## src/rtl/ap_pkg.sv

```systemverilog
// Shared definitions for the saturating adder/subtractor family: FSM state encoding
// and width-derived saturation limits.
package ap_pkg;

    typedef enum logic [1:0] {
        StIdle,
        StRun,
        StDone
    } ap_state_e;

    localparam int unsigned DefaultBitlap = 16;

    // Limits as 64-bit patterns; callers truncate to their own width.
    function automatic logic [63:0] sat_max(int unsigned width);
        return (64'd1 << (width - 1)) - 64'd1;
    endfunction

    function automatic logic [63:0] sat_min(int unsigned width);
        return 64'd1 << (width - 1);
    endfunction

endpackage

```

## src/rtl/ap_sub_accum_if.sv

```systemverilog
// Operand stream, result handshake and control signals of the subtract-accumulator.
interface ap_sub_accum_if #(
    parameter int unsigned BITLAP = 16
);
    logic              start;
    logic [BITLAP-1:0] init;
    logic              in_valid;
    logic              in_ready;
    logic [BITLAP-1:0] in_data;
    logic              in_last;
    logic              out_valid;
    logic              out_ready;
    logic [BITLAP-1:0] out_data;
    logic              out_sat;
    logic              busy;

    modport master (
        output start, init, in_valid, in_data, in_last, out_ready,
        input  in_ready, out_valid, out_data, out_sat, busy
    );

    modport slave (
        input  start, init, in_valid, in_data, in_last, out_ready,
        output in_ready, out_valid, out_data, out_sat, busy
    );
endinterface

```

## src/rtl/ap_subtractor.sv

```systemverilog
// Combinational saturating subtract z = sat(x - y) on two's complement operands.
module ap_subtractor
    import ap_pkg::*;
#(
    parameter int unsigned BITLAP = DefaultBitlap
) (
    input  logic [BITLAP-1:0] x,
    input  logic [BITLAP-1:0] y,
    output logic [BITLAP-1:0] z,
    output logic              ovf
);
    localparam int unsigned       Msb = BITLAP - 1;
    localparam logic [BITLAP-1:0] Max = BITLAP'(sat_max(BITLAP));
    localparam logic [BITLAP-1:0] Min = BITLAP'(sat_min(BITLAP));

    logic [BITLAP-1:0] t;
    logic              pos_o;
    logic              neg_o;

    always_comb begin
        t     = x - y;
        // Overflow only when operand signs differ and the wrapped result flips sign.
        pos_o = !x[Msb] &  y[Msb] &  t[Msb];
        neg_o =  x[Msb] & !y[Msb] & !t[Msb];
        ovf   = pos_o | neg_o;
        if (pos_o) begin
            z = Max;
        end else if (neg_o) begin
            z = Min;
        end else begin
            z = t;
        end
    end

endmodule

```

## src/rtl/ap_sub_accum.sv

```systemverilog
// Streaming saturating subtract-accumulator: acc = init - sum(in_data), clamped each step,
// result and sticky saturation flag returned over a valid/ready handshake.
module ap_sub_accum
    import ap_pkg::*;
#(
    parameter int unsigned BITLAP = DefaultBitlap
) (
    input logic            clk,
    input logic            rst_n,
    ap_sub_accum_if.slave  bus
);
    ap_state_e         state_q, state_d;
    logic [BITLAP-1:0] acc_q, acc_d;
    logic              sat_q, sat_d;
    logic [BITLAP-1:0] step_z;
    logic              step_ovf;
    logic              in_ready;
    logic              beat;

    ap_subtractor #(
        .BITLAP (BITLAP)
    ) u_sub (
        .x   (acc_q),
        .y   (bus.in_data),
        .z   (step_z),
        .ovf (step_ovf)
    );

    assign beat = bus.in_valid & in_ready;

    always_ff @(posedge clk or negedge rst_n) begin
        if (!rst_n) begin
            state_q <= StIdle;
            acc_q   <= '0;
            sat_q   <= 1'b0;
        end else begin
            state_q <= state_d;
            acc_q   <= acc_d;
            sat_q   <= sat_d;
        end
    end

    always_comb begin
        state_d = state_q;
        unique case (state_q)
            StIdle:  if (bus.start) state_d = StRun;
            StRun:   if (beat && bus.in_last) state_d = StDone;
            StDone:  if (bus.out_ready) state_d = StIdle;
            default: state_d = StIdle;
        endcase
    end

    always_comb begin
        acc_d = acc_q;
        sat_d = sat_q;
        if (state_q == StIdle && bus.start) begin
            acc_d = bus.init;
            sat_d = 1'b0;
        end else if (beat) begin
            acc_d = step_z;
            sat_d = sat_q | step_ovf;
        end
    end

    // Outputs decode from registered state only; result fields read as zero outside DONE.
    always_comb begin
        in_ready      = 1'b0;
        bus.out_valid = 1'b0;
        bus.busy      = 1'b0;
        bus.out_data  = '0;
        bus.out_sat   = 1'b0;
        unique case (state_q)
            StRun: begin
                in_ready = 1'b1;
                bus.busy = 1'b1;
            end
            StDone: begin
                bus.out_valid = 1'b1;
                bus.busy      = 1'b1;
                bus.out_data  = acc_q;
                bus.out_sat   = sat_q;
            end
            default: ;
        endcase
    end

    assign bus.in_ready = in_ready;

endmodule

```

## src/flat_wrapper.sv

```systemverilog
// flat-port wrapper written by rule: the top's interface ports become plain ports
module ap_sub_accum_flat import ap_pkg::*;
#(
    parameter int unsigned BITLAP = DefaultBitlap
)
  (clk, rst_n, bus_start, bus_init, bus_in_valid, bus_in_data, bus_in_last, bus_out_ready, bus_in_ready, bus_out_valid, bus_out_data, bus_out_sat, bus_busy);
  ap_sub_accum_if #(.BITLAP(BITLAP)) bus_i ();
  input logic clk;
  input logic rst_n;
  input wire logic [$bits(bus_i.start)-1:0] bus_start;
  input wire logic [$bits(bus_i.init)-1:0] bus_init;
  input wire logic [$bits(bus_i.in_valid)-1:0] bus_in_valid;
  input wire logic [$bits(bus_i.in_data)-1:0] bus_in_data;
  input wire logic [$bits(bus_i.in_last)-1:0] bus_in_last;
  input wire logic [$bits(bus_i.out_ready)-1:0] bus_out_ready;
  output wire logic [$bits(bus_i.in_ready)-1:0] bus_in_ready;
  output wire logic [$bits(bus_i.out_valid)-1:0] bus_out_valid;
  output wire logic [$bits(bus_i.out_data)-1:0] bus_out_data;
  output wire logic [$bits(bus_i.out_sat)-1:0] bus_out_sat;
  output wire logic [$bits(bus_i.busy)-1:0] bus_busy;
  assign bus_i.start = bus_start;
  assign bus_i.init = bus_init;
  assign bus_i.in_valid = bus_in_valid;
  assign bus_i.in_data = bus_in_data;
  assign bus_i.in_last = bus_in_last;
  assign bus_i.out_ready = bus_out_ready;
  assign bus_in_ready = bus_i.in_ready;
  assign bus_out_valid = bus_i.out_valid;
  assign bus_out_data = bus_i.out_data;
  assign bus_out_sat = bus_i.out_sat;
  assign bus_busy = bus_i.busy;
  ap_sub_accum #(.BITLAP(BITLAP)) u_core (.clk(clk), .rst_n(rst_n), .bus(bus_i));
endmodule
```

## config.mk

```make
export PLATFORM = asap7
export DESIGN_NAME = ap_sub_accum_flat
export DESIGN_NICKNAME = d
export VERILOG_FILES = /design/src/rtl/ap_pkg.sv /design/src/rtl/ap_sub_accum_if.sv /design/src/rtl/ap_subtractor.sv /design/src/rtl/ap_sub_accum.sv /design/src/flat_wrapper.sv
export SDC_FILE = /design/constraint.sdc
export NUM_CORES = 1
export LEC_CHECK = 0
export ABC_AREA = 1
export BUFFER_PORTS_ARGS = -buffer_cell BUFx4_ASAP7_75t_R
export CAP_MARGIN = 40
export CORE_ASPECT_RATIO = 0.9
export CORE_MARGIN = 1
export CORE_UTILIZATION = 35
export CORNER = BC
export CTS_CLUSTER_DIAMETER = 10
export DETAILED_ROUTE_END_ITERATION = 7
export MAX_ROUTING_LAYER = M5
export RECOVER_POWER = 25
export SLEW_MARGIN = 30
export SYNTH_ARGS = -nofsm -noshare
export SYNTH_HDL_FRONTEND = slang
export SYNTH_SLANG_ARGS = --single-unit
```

## constraint.sdc

```tcl
# times in ps, capacitances in fF
create_clock -name clk -period 230 [get_ports clk]
set_input_delay 23 -clock clk [delete_from_list [all_inputs] [get_ports clk]]
set_output_delay 23 -clock clk [all_outputs]
set_load 2 [all_outputs]
```

==> results summary, run 1 <==
The transition at the pin with the smallest max-transition slack came out at 62.78 ps. The pre-antenna-repair detailed-routing pass consisted of 2 iterations. The most heavily used metal layer in global routing is M2. The post-synthesis sequential area ratio is 0.1810. The growth of design area from synthesis to finish came out at 33.09%.

Entering global routing, the biggest net connects 19 pins. The count of inserted antenna diode cells came out at 0. The number of flip-flops and latches in the synthesized netlist came out at 19. The die width came out at 13.24 microns. The wire length per cell came out at 1.748 microns. The leakage power of the design came out at 32.55 nW. Once detail routing completed, the nets flagged for antenna violations numbered 0. Port buffering added 57 buffers.

The number of hold-slack violations in the final timing report was 0. The number of remaining DRC errors is 0. The run finished with clean final reports. Yosys attributes the largest share of cell area to DFFASRHQNx1 18%, OAI21x1 18%, NAND2x1 11%, XOR2x2 8.9%, AOI21x1 8.8%. For this block, the initial DRC count from the detailed router was 23. In the synthesized netlist the dominant register cell turns out to be DFFASRHQNx1. The number of clock sinks seen by CTS came out at 19. The maximum resistive drop on vdd is 12560 uV. The fmax is 4470 MHz. In this run the worst hold path is classified as in2reg. Measured against its own limit, the worst slew margin works out to 0.8038. The floorplan die area is 160.4 sq um. The kind of start point of the critical path is a flip-flop. The M2 usage in global routing is 0.1805.

Clock-pin slew was measured on the worst setup and hold paths at 20 ps. The library cells used most frequently in the layout, excluding fill and tap cells, are 60 x OAI21x1, 59 x BUFx4, 50 x NAND2x1. The initialized floorplan defines 37 standard-cell rows. The cell area power density came out at 40220 mW/mm^2. In this run the worst setup path begins at u_core.acc_q[5]$_DFFE_PN0P_.

The arrival time reported for the critical path endpoint came out at 251 ps. The capturing point of the worst reg2reg path is u_core.acc_q[1]$_DFFE_PN0P_. The first-pass GRT wire length came out at 1466 microns.

The number of cells on the worst reg-to-reg path came out at 10. After synthesis, the mean cell area works out to 0.1188 sq um. The core box area is 111.7 sq um. The portion of the clock cycle consumed by the worst path in the final layout came out at 0.9727. In this run the number of H-tree levels came out at 1. The worst setup path is captured at a flip-flop. The total overflow left after global routing is 0. The worst path required time came out at 257 ps. The tightest hold margin came out at 0.5985 ps. The most critical setup path has its endpoint at u_core.acc_q[1]$_DFFE_PN0P_.

The initial utilization of the core area, before any placement, comes to 0.3563. The clock tree skew after final layout came out at 3.578 ps. After synthesis, the share of flip-flops with an asynchronous set or reset is 1.000. The slack of the worst reg-to-reg path is 6 ps.

The clock passes through at most 2 buffers. The number of instances in the synthesized netlist is 335. The HPWL after detailed placement is 761.1 microns. The post-synthesis instance area came out at 39.79 sq um. The height of the die is 12.11 microns. The via count of the first global-routing pass came out at 3071.

The share of Yosys cell area claimed by the top area cell type came out at 0.1810. The total number of nets in the final design is 498. The M3 track demand over resource is 0.1328. Of the cells placed in the final design, the portion with a size suffix greater than 1 is 0.3755. Counting the fill cells in the layout gives 632. The worst register-to-register path begins at u_core.acc_q[5]$_DFFE_PN0P_. The biggest area contributor in the post-synthesis netlist is DFFASRHQNx1.

The number of unique standard cell types used by synthesis came out at 27. The global placer's final weighted congestion came out at 0.5949. In this run the count of I/O pins placed on the die edge is 58. The worst setup path is of the reg2reg kind. The worst-skew pair later-pin latency is 41 ps. For this block, the routed nets add up to 930 microns of wire. The per-cell via count in the routed design is 5.945. The minimum clock period after layout came out at 223.7 ps. The combined global-route utilization of all metal layers is 0.09116. The global-route M4 utilization came out at 0.01109. The clock root buffer is BUFx4.

The number of buffers created by CTS is 3. The CTS tree is built. Along the worst hold path, the cell count comes to 3.

Setup repair after global routing could not meet its margin everywhere. Setup violations remaining at the end of the flow were counted as 0. For this run, the number of Yosys warnings is 1. The maximum fanout encountered on the critical timing path came out at 5.

The via total after detailed routing is 3163. The setup TNS after final layout came out at 0 ps. The library cell used most frequently in the layout, excluding fill and tap cells, is OAI21x1. The max-capacitance violation count came out at 0. The number of pins exceeding their max-slew limit in the final report is 0.
[worst max-delay path: stages, from the launching register on]
cell         delay, ps
DFFASRHQNx1         58
XOR2x2              34
NAND2x2              9
NOR2x1              12
NAND2x2              9
AOI21x1             18
OAI21x1             14
NAND2x2             17
BUFx6f              18
AOI21x1              8
OAI21x1             10
[metrics by stage]
stage | setup slack (ps) | cell area, sq um | power, W | std cells | util
global placement | 3.857 | 49.28 | 0.001878 | 494 | 0.4413
global route | -0.2815 | 52.95 | 0.002220 | 532 | 0.4742
floorplan | 5.928 | 40.58 | 0.001643 | 353 | -
CTS | 0.006745 | 50.59 | 0.002008 | 508 | 0.4531
detailed placement | 1.804 | 49.28 | 0.001882 | 494 | 0.4413
finish | 6.287 | 52.95 | 0.002130 | 532 | 0.4742
[area by class of cell]
class | instances | area, sq um | share of cell area
clock buffers | 4 | 0.5395 | 0.01019
inverters | 43 | 1.954 | 0.03689
multi-input cells | 264 | 29.68 | 0.5606
flip-flops and latches | 19 | 7.203 | 0.1360
well taps | 74 | 2.158 | 0.04075
tie cells | 19 | 0.8311 | 0.01569
repair buffers | 109 | 10.59 | 0.1999
[synth_stat cells, types with 5 or more instances]
cell type / number
AO21x1: 5
OAI21x1: 60
NOR2x1: 37
DFFASRHQNx1: 19
INVx1: 39
NAND2x2: 8
AND3x1: 19
AOI21x1: 30
XNOR2x2: 12
XOR2x2: 22
NAND3x1: 5
NAND2x1: 50
BUFx2: 6
[worst min-delay path by stage]
stage	from	endpoint	slack, ps
2_1_floorplan	rst_n	u_core.acc_q[0]$_DFFE_PN0P_	6
3_3_place_gp	rst_n	u_core.acc_q[6]$_DFFE_PN0P_	32
3_5_place_dp	rst_n	u_core.acc_q[6]$_DFFE_PN0P_	32
4_1_cts	bus_init[7]	u_core.acc_q[7]$_DFFE_PN0P_	0.04
5_1_grt	bus_init[10]	u_core.acc_q[10]$_DFFE_PN0P_	0.6
6_report	bus_init[7]	u_core.acc_q[7]$_DFFE_PN0P_	0.6
[registers in the layout, summed over array words and instances, names as in the netlist]
register        cells
u_core.sat_q        1
u_core.state_q      2
u_core.acc_q       16
[kinds of logic after synthesis]
group	synth area share
AOI/OAI and AO/OA	0.2840
xor gates and xnor gates	0.1370
adders and majority gates	0.01502
buffers and inverters	0.07329
DFF	0.1810
other	0.001099
and+or+nand+nor	0.3085
[metal layers]
| metal | routed length, microns | vias to the layer above |
|---|---|---|
| M1 | - | 1306 |
| M2 | 426 | 1716 |
| M3 | 429 | 111 |
| M4 | 47 | 30 |
| M5 | 26 | 0 |
| M6 | 0 | 0 |
| M7 | 0 | - |
[report_power, final]
group	leakage (nW)	total, W	internal, W	switching, W
sequential	2.19	0.000288	0.000217	0.0000711
combinational	29.9	0.00174	0.000794	0.000944
clock	0.457	0.000105	0.0000606	0.0000447
total	32.6	0.00213	0.00107	0.00106
[repair_timing]
action,in CTS,in global routing
resized for setup,0,11
setup buffers,3,22
gates cloned,0,2
pin swaps,0,16
hold buffers,7,0
endpoints found under the setup margin,5,16
endpoints found under the hold margin,23,0
Power figures use the tool's default switching activity.
==> inputs of run 2 (changes only) <==
--- a/config.mk
+++ b/config.mk
@@ -8,6 +8,8 @@
 export ABC_AREA = 1
 export BUFFER_PORTS_ARGS = -buffer_cell BUFx4_ASAP7_75t_R
 export CAP_MARGIN = 40
+export CELL_PAD_IN_SITES_DETAIL_PLACEMENT = 1
+export CELL_PAD_IN_SITES_GLOBAL_PLACEMENT = 2
 export CORE_ASPECT_RATIO = 0.9
 export CORE_MARGIN = 1
 export CORE_UTILIZATION = 35
@@ -15,6 +17,7 @@
 export CTS_CLUSTER_DIAMETER = 10
 export DETAILED_ROUTE_END_ITERATION = 7
 export MAX_ROUTING_LAYER = M5
+export PLACE_DENSITY_LB_ADDON = 0.1
 export RECOVER_POWER = 25
 export SLEW_MARGIN = 30
 export SYNTH_ARGS = -nofsm -noshare
==> constraint.sdc (replaced) <==
# times in ps, capacitances in fF
create_clock -name clk -period 210 [get_ports clk]
set_input_delay 21 -clock clk [delete_from_list [all_inputs] [get_ports clk]]
set_output_delay 21 -clock clk [all_outputs]
set_load 2 [all_outputs]
==> results summary, run 2 (synthesis results as in run 1) <==
The type of destination of the critical path is a flip-flop (unchanged). The total number of nets in the final design is 543 (was 498). The first-pass GRT wire length came out at 1678 microns (was 1466 microns).

The placed instance count is 549 (was 494). The final number of setup-violating endpoints came out at 16 (was 0). The total power came out at 0.002501 W (was 0.002130 W). The capturing point of the worst reg2reg path was u_core.sat_q$_DFFE_PN0P_ (was u_core.acc_q[1]$_DFFE_PN0P_). The number of buffers created by CTS came out at 3 (unchanged).

The number of remaining DRC errors is 0 (unchanged). The worst path required time is 237 ps (was 257 ps). The leakage power of the design came out at 35.51 nW (was 32.55 nW).

The hold path startpoint is bus_init[1] (was bus_init[7]). The number of violations reported at the end of detailed-routing iteration 0 came to 27 (was 23). The wire length per cell came out at 1.792 microns (was 1.748 microns). The source of the worst register-to-register timing path was u_core.acc_q[6]$_DFFE_PN0P_ (was u_core.acc_q[5]$_DFFE_PN0P_). The number of clock sinks seen by CTS came to 19 (unchanged). The floorplan die area was 160.4 sq um (unchanged). Registers with the highest flip-flop counts: u_core.acc_q (16), u_core.state_q (2), u_core.sat_q (1) (unchanged). The count of inserted antenna diode cells came out at 0 (unchanged). The kind of start point of the critical path is a flip-flop (unchanged). The clock-pin slew of the registers on the worst-case setup and hold paths is 18 ps (was 20 ps). The share of final-layout standard cells stronger than drive strength 1 came out at 0.4394 (was 0.3755). The total overflow reported by the global router came out at 0 (unchanged). The worst-skew pair later-pin latency is 40 ps (was 41 ps). The maximum fanout encountered on the critical timing path is 9 (was 5). The remaining antenna violation count came out at 0 (unchanged).

The starting utilization of the core area came out at 0.3563 (unchanged). The number of hold-slack violations in the final timing report was 0 (unchanged). The number of cells on the worst reg-to-reg path came to 10 (unchanged). The maximum resistive drop on vdd was 14240 uV (was 12560 uV).

The number of flip-flops under the largest register name came out at 16 (unchanged). The arrival time reported for the critical path endpoint is 244 ps (was 251 ps). The minimum clock period after layout came out at 216.6 ps (was 223.7 ps). Most frequent cells in the layout: 75 x BUFx3, 60 x OAI21x1, 60 x BUFx4 (was 60 x OAI21x1, 59 x BUFx4, 50 x NAND2x1). The maximum clock insertion buffer count came out at 2 (unchanged).

The total number of placement rows came out at 37 (unchanged). The clock tree skew after final layout came out at 2.297 ps (was 3.578 ps). The die width came out at 13.24 microns (unchanged). The CTS H-tree depth is 1 (unchanged). The core box area is 111.7 sq um (unchanged). The path class of the lowest-slack min-delay path is in2reg (unchanged). The global placer's final weighted congestion came to 0.6101 (was 0.5949). The number of pins exceeding their max-slew limit in the final report is 0 (unchanged).

Status: finished, violations left (was finished clean). The utilization after layout is 0.5082 (was 0.4742). The critical path class is reg2reg (unchanged).

The number of standard cells in the final layout excluding fillers is 577 (was 532). The via count of the first global-routing pass came to 3420 (was 3071). The total placed instance area is 54.28 sq um (was 49.28 sq um). The largest register by flop count was u_core.acc_q (unchanged). The height of the die came to 12.11 microns (unchanged). The combined global-route utilization of all metal layers came to 0.1055 (was 0.09116). The fmax is 4617 MHz (was 4470 MHz). The CTS tree is built (unchanged). The most common library cell in the layout ignoring fill and taps is BUFx3 (was OAI21x1). The worst slew margin relative to its limit was 0.7834 (was 0.8038). The slack of the worst reg-to-reg path was -7 ps (was 6 ps). The routed wire length is 1034 microns (was 930 microns). The count of buffers from port buffering came out at 57 (unchanged). The number of top-level pins came out at 58 (unchanged). The final setup slack of the worst path came to -6.598 ps (was 6.287 ps).

The growth of design area from synthesis to finish came out at 42.62% (was 33.09%). The via total after detailed routing is 3386 (was 3163). The maximum number of pins on one net before global-route repair is 19 (unchanged). The per-cell via count in the routed design came out at 5.868 (was 5.945).

The worst hold path stage count came out at 3 (unchanged). The HPWL after detailed placement came out at 869.7 microns (was 761.1 microns). The destination of the worst hold path is u_core.acc_q[1]$_DFFE_PN0P_ (was u_core.acc_q[7]$_DFFE_PN0P_). The summed area of non-filler cells in the final layout was 56.75 sq um (was 52.95 sq um). The transition at the pin with the smallest max-transition slack is 69.31 ps (was 62.78 ps).

The max-capacitance violation count came out at 0 (unchanged). Setup repair after global routing missed its margin: yes (unchanged). The count of TritonRoute iterations in the first routing pass came out at 3 (was 2). The portion of the clock cycle consumed by the worst path in the final layout came out at 1.031 (was 0.9727). The clock root buffer is BUFx4 (unchanged).

The cell area power density is 44080 mW/mm^2 (was 40220 mW/mm^2). The final reports fail on negative setup slack.
## run 2: cell count changes in the layout (fill, tap and decap cells not counted), sizes merged
cell,change
BUF,+45
## run 2: layout make-up
cell class / count / area (sq um)
repair buffers: 154 / 14.35
clock buffers: 4 / 0.3791
inverters: 43 / 1.968
tie cells: 19 / 0.8311
flip-flops and latches: 19 / 7.203
well taps: 74 / 2.158
multi-input cells: 264 / 29.86
fillers: 849 / 54.92
## run 2: stage by stage
stage               TNS [ps]  hold WS, ps  worst slack [ps]
floorplan             -130.3        4.097            -13.72
CTS                   -90.77      0.03669            -6.987
global placement      -112.4        29.12            -8.426
finish                -57.09       0.1827            -6.598
global route          -178.2       0.5988            -14.65
detailed placement    -151.4        29.31            -10.84
## run 2: worst max-delay path: stages, from the launching register on
cell and delay [ps]:
DFFASRHQNx1 58, XOR2x2 32, NAND2x2 12, NOR2x2 9, NAND2x2 11, AOI21x1 13, NOR2x2 13, NAND2x2 9
BUFx6f 17, AO21x1 19, AOI21x1 9
## run 2: worst max-delay path by stage
stage	start	endpoint	slack [ps]	cells after the start
global placement	u_core.acc_q[6]$_DFFE_PN0P_	u_core.acc_q[3]$_DFFE_PN0P_	-8	10
floorplan	u_core.acc_q[9]$_DFFE_PN0P_	u_core.acc_q[1]$_DFFE_PN0P_	-14	10
detailed placement	u_core.acc_q[6]$_DFFE_PN0P_	u_core.acc_q[3]$_DFFE_PN0P_	-11	10
CTS	u_core.acc_q[6]$_DFFE_PN0P_	u_core.acc_q[3]$_DFFE_PN0P_	-7	10
finish	u_core.acc_q[6]$_DFFE_PN0P_	u_core.sat_q$_DFFE_PN0P_	-7	10
global route	u_core.acc_q[7]$_DFFE_PN0P_	u_core.acc_q[3]$_DFFE_PN0P_	-15	10
## run 2: what timing repair did
action                                 in CTS  in global routing
pin swaps                                  10                 11
hold buffers                               15                  2
resized for setup                           3                  1
setup buffers                               2                  5
setup endpoints to repair                  16                 16
endpoints found under the hold margin      30                  2
## run 2: metal layers
metal | part of all wire | vias up | wire length, microns | global-route usage
M2 | 0.45 | 1846 | 462 | 0.1992
M5 | 0.026 | 0 | 27 | 0.01743
M6 | 0 | 0 | 0 | -
M1 | - | 1396 | - | -
M3 | 0.48 | 112 | 501 | 0.1632
M7 | 0 | - | 0 | -
M4 | 0.042 | 32 | 43 | 0.01232
## run 2: power breakdown
part | internal (W) | switching, W
clock network | 0.0000406 | 0.0000479
registers | 0.000237 | 0.0000723
logic | 0.00101 | 0.00110
==> inputs of run 3 (changes only) <==
--- a/config.mk
+++ b/config.mk
@@ -12,7 +12,7 @@
 export CELL_PAD_IN_SITES_GLOBAL_PLACEMENT = 2
 export CORE_ASPECT_RATIO = 0.9
 export CORE_MARGIN = 1
-export CORE_UTILIZATION = 35
+export CORE_UTILIZATION = 32
 export CORNER = BC
 export CTS_CLUSTER_DIAMETER = 10
 export DETAILED_ROUTE_END_ITERATION = 7
==> constraint.sdc (replaced) <==
# times in ps, capacitances in fF
create_clock -name clk -period 180 [get_ports clk]
set_input_delay 18 -clock clk [delete_from_list [all_inputs] [get_ports clk]]
set_output_delay 18 -clock clk [all_outputs]
set_load 2 [all_outputs]
==> results summary, run 3 (synthesis results as in run 1) <==
The count of buffers from port buffering is 57 (unchanged). The via total after detailed routing is 3569 (was 3386). The number of remaining DRC errors came out at 0 (unchanged). The largest register by flop count was u_core.acc_q (unchanged).

The area of the multi-input gates came out at 29.74 sq um (was 29.86 sq um). The wire length per cell came out at 1.842 microns (was 1.792 microns). The fmax is 4601 MHz (was 4617 MHz). Setup repair after global routing missed its margin: yes (unchanged).

The starting utilization of the core area came out at 0.3309 (was 0.3563). The HPWL after detailed placement came out at 948 microns (was 869.7 microns). The number of fill cells is 898 (was 849). The utilization after layout came out at 0.5053 (was 0.5082). The number of flip-flops under the largest register name came out at 16 (unchanged). The floorplan die area is 173.0 sq um (was 160.4 sq um). The max-capacitance violation count came out at 0 (unchanged). The type of destination of the critical path is a flip-flop (unchanged). The leakage power of the design came out at 39.41 nW (was 35.51 nW). The portion of the clock cycle consumed by the worst path in the final layout came out at 1.208 (was 1.031). The clock root buffer is BUFx4 (unchanged).

The routed wire length on M4 came out at 46 microns (was 43 microns). The maximum fanout encountered on the critical timing path came to 5 (was 9). The clock-pin slew of the registers on the worst-case setup and hold paths is 20 ps (was 18 ps). The number of top-level pins is 58 (unchanged). Most frequent cells in the layout: 85 x BUFx3, 60 x OAI21x1, 50 x NAND2x1 (was 75 x BUFx3, 60 x OAI21x1, 60 x BUFx4). The growth of design area from synthesis to finish came out at 52.69% (was 42.62%). The cell area power density came out at 51400 mW/mm^2 (was 44080 mW/mm^2).

The final setup slack of the worst path came out at -37.35 ps (was -6.598 ps). The detailed-routing wirelength on M2 is 487 microns (was 462 microns). Status: finished, violations left (unchanged). The via count of the first global-routing pass came out at 3701 (was 3420).

The amount of wire on M3 after detailed routing is 556 microns (was 501 microns). The number of violations reported at the end of detailed-routing iteration 0 came out at 32 (was 27). The worst-case setup slack after placement came out at -38.37 ps (was -10.84 ps). The footprint of the flip-flops and latches came out at 7.203 sq um (unchanged). The clock tree skew after final layout is 2.679 ps (was 2.297 ps). The number of buffers created by CTS is 3 (unchanged). The total number of placement rows is 38 (was 37). The total placed instance area was 56.67 sq um (was 54.28 sq um). The combined global-route utilization of all metal layers came to 0.1053 (was 0.1055). The kind of start point of the critical path is a flip-flop (unchanged). The count of TritonRoute iterations in the first routing pass came out at 2 (was 3). The remaining antenna violation count is 0 (unchanged).

The worst-skew pair later-pin latency is 41 ps (was 40 ps). The routed wire length was 1120 microns (was 1034 microns). The maximum number of pins on one net before global-route repair is 20 (was 19). The total overflow reported by the global router came to 0 (unchanged). Registers with the highest flip-flop counts: u_core.acc_q (16), u_core.state_q (2), u_core.sat_q (1) (unchanged). The minimum clock period after layout was 217.4 ps (was 216.6 ps). The final number of setup-violating endpoints came out at 35 (was 16). The transition at the pin with the smallest max-transition slack came to 72.79 ps (was 69.31 ps). The critical path class is reg2reg (unchanged). The CTS H-tree depth is 1 (unchanged). The per-cell via count in the routed design came out at 5.870 (was 5.868). The number of clock sinks seen by CTS came out at 19 (unchanged). The CTS tree is built (unchanged).

The worst path required time came out at 208 ps (was 237 ps). The core box area is 120.2 sq um (was 111.7 sq um). The maximum resistive drop on vdd came out at 8888 uV (was 14240 uV). The total number of nets in the final design came out at 572 (was 543). The first-pass GRT wire length is 1817 microns (was 1678 microns).

The maximum clock insertion buffer count came to 2 (unchanged). The arrival time reported for the critical path endpoint is 246 ps (was 244 ps). The setup TNS after final layout is -652.0 ps (was -57.09 ps). The global placer's final weighted congestion came out at 0.5892 (was 0.6101). The worst slew margin relative to its limit came out at 0.7725 (was 0.7834). The most common library cell in the layout ignoring fill and taps was BUFx3 (unchanged). The die width came out at 13.75 microns (was 13.24 microns). The number of hold-slack violations in the final timing report is 0 (unchanged).

Violated checks: negative setup slack (unchanged). The summed area of non-filler cells in the final layout is 60.75 sq um (was 56.75 sq um). The height of the die is 12.58 microns (was 12.11 microns).

The number of pins exceeding their max-slew limit in the final report is 0 (unchanged). The path class of the lowest-slack min-delay path is in2reg (unchanged). The count of inserted antenna diode cells came to 0 (unchanged). The share of final-layout standard cells stronger than drive strength 1 is 0.4680 (was 0.4394).
-- run 3: what timing repair did --
action / CTS / global route
endpoints found under the setup margin: 36 / 35
hold buffers: 21 / 0
resized for setup: 31 / 1
cloned: 1 / 1
endpoints found under the hold margin: 36 / 0
pin swaps: 16 / 10
setup buffers: 8 / 0
-- run 3: power breakdown --
part	switching, W	internal (W)	total, W
sequential	0.0000824	0.000277	0.000359
clock	0.0000623	0.0000776	0.000140
combinational	0.00132	0.00130	0.00262
total	0.00147	0.00166	0.00312
-- run 3: final timing paths --
check / cells after the start / from / slack (ps) / endpoint
max in group asynchronous: 3 / rst_n / 152 / u_core.acc_q[12]$_DFFE_PN0P_
hold reg to reg: 1 / u_core.sat_q$_DFFE_PN0P_ / 41 / u_core.sat_q$_DFFE_PN0P_
min in group asynchronous: 3 / rst_n / 12 / u_core.acc_q[9]$_DFFE_PN0P_
setup reg to reg: 10 / u_core.acc_q[6]$_DFFE_PN0P_ / -37 / u_core.sat_q$_DFFE_PN0P_
setup / recovery: 10 / u_core.acc_q[6]$_DFFE_PN0P_ / -37 / u_core.sat_q$_DFFE_PN0P_
hold / removal: 4 / bus_init[1] / 6 / u_core.acc_q[1]$_DFFE_PN0P_
-- run 3: per-layer routing --
metal	part of all wire	global-route usage	vias to the layer above
M4	0.041	0.01288	40
M7	0	-	-
M2	0.43	0.1873	1973
M3	0.50	0.1724	102
M1	-	-	1454
M5	0.027	0.01677	0
M6	0	-	0
-- run 3: area by class of cell --
| class | instances | area share |
|---|---|---|
| sequential | 19 | 0.1186 |
| timing repair buffer | 183 | 0.3000 |
| multi-input combinational | 264 | 0.4896 |
| inverter | 43 | 0.03288 |
| tie | 19 | 0.01368 |
| clock buffer | 4 | 0.008879 |
| tap | 76 | 0.03648 |
-- run 3: through the flow --
stage          std cells  power, W  hold slack [ps]
3_3_place_gp         573  0.002860            25.75
5_1_grt              608  0.003257            5.872
2_1_floorplan        353  0.002101            1.097
3_5_place_dp         573  0.002878            25.21
6_report             608  0.003123            5.872
4_1_cts              607  0.003143            5.543
-- run 3: worst max-delay path: stages (launching register included) --
cell	delay, ps
DFFASRHQNx1	58
XOR2x2	31
NAND2x2	11
NOR2x1	12
NAND2x2	11
AOI21x1	14
NOR2x2	13
NAND2x2	10
BUFx6f	17
AO21x1	17
AOI21x1	9
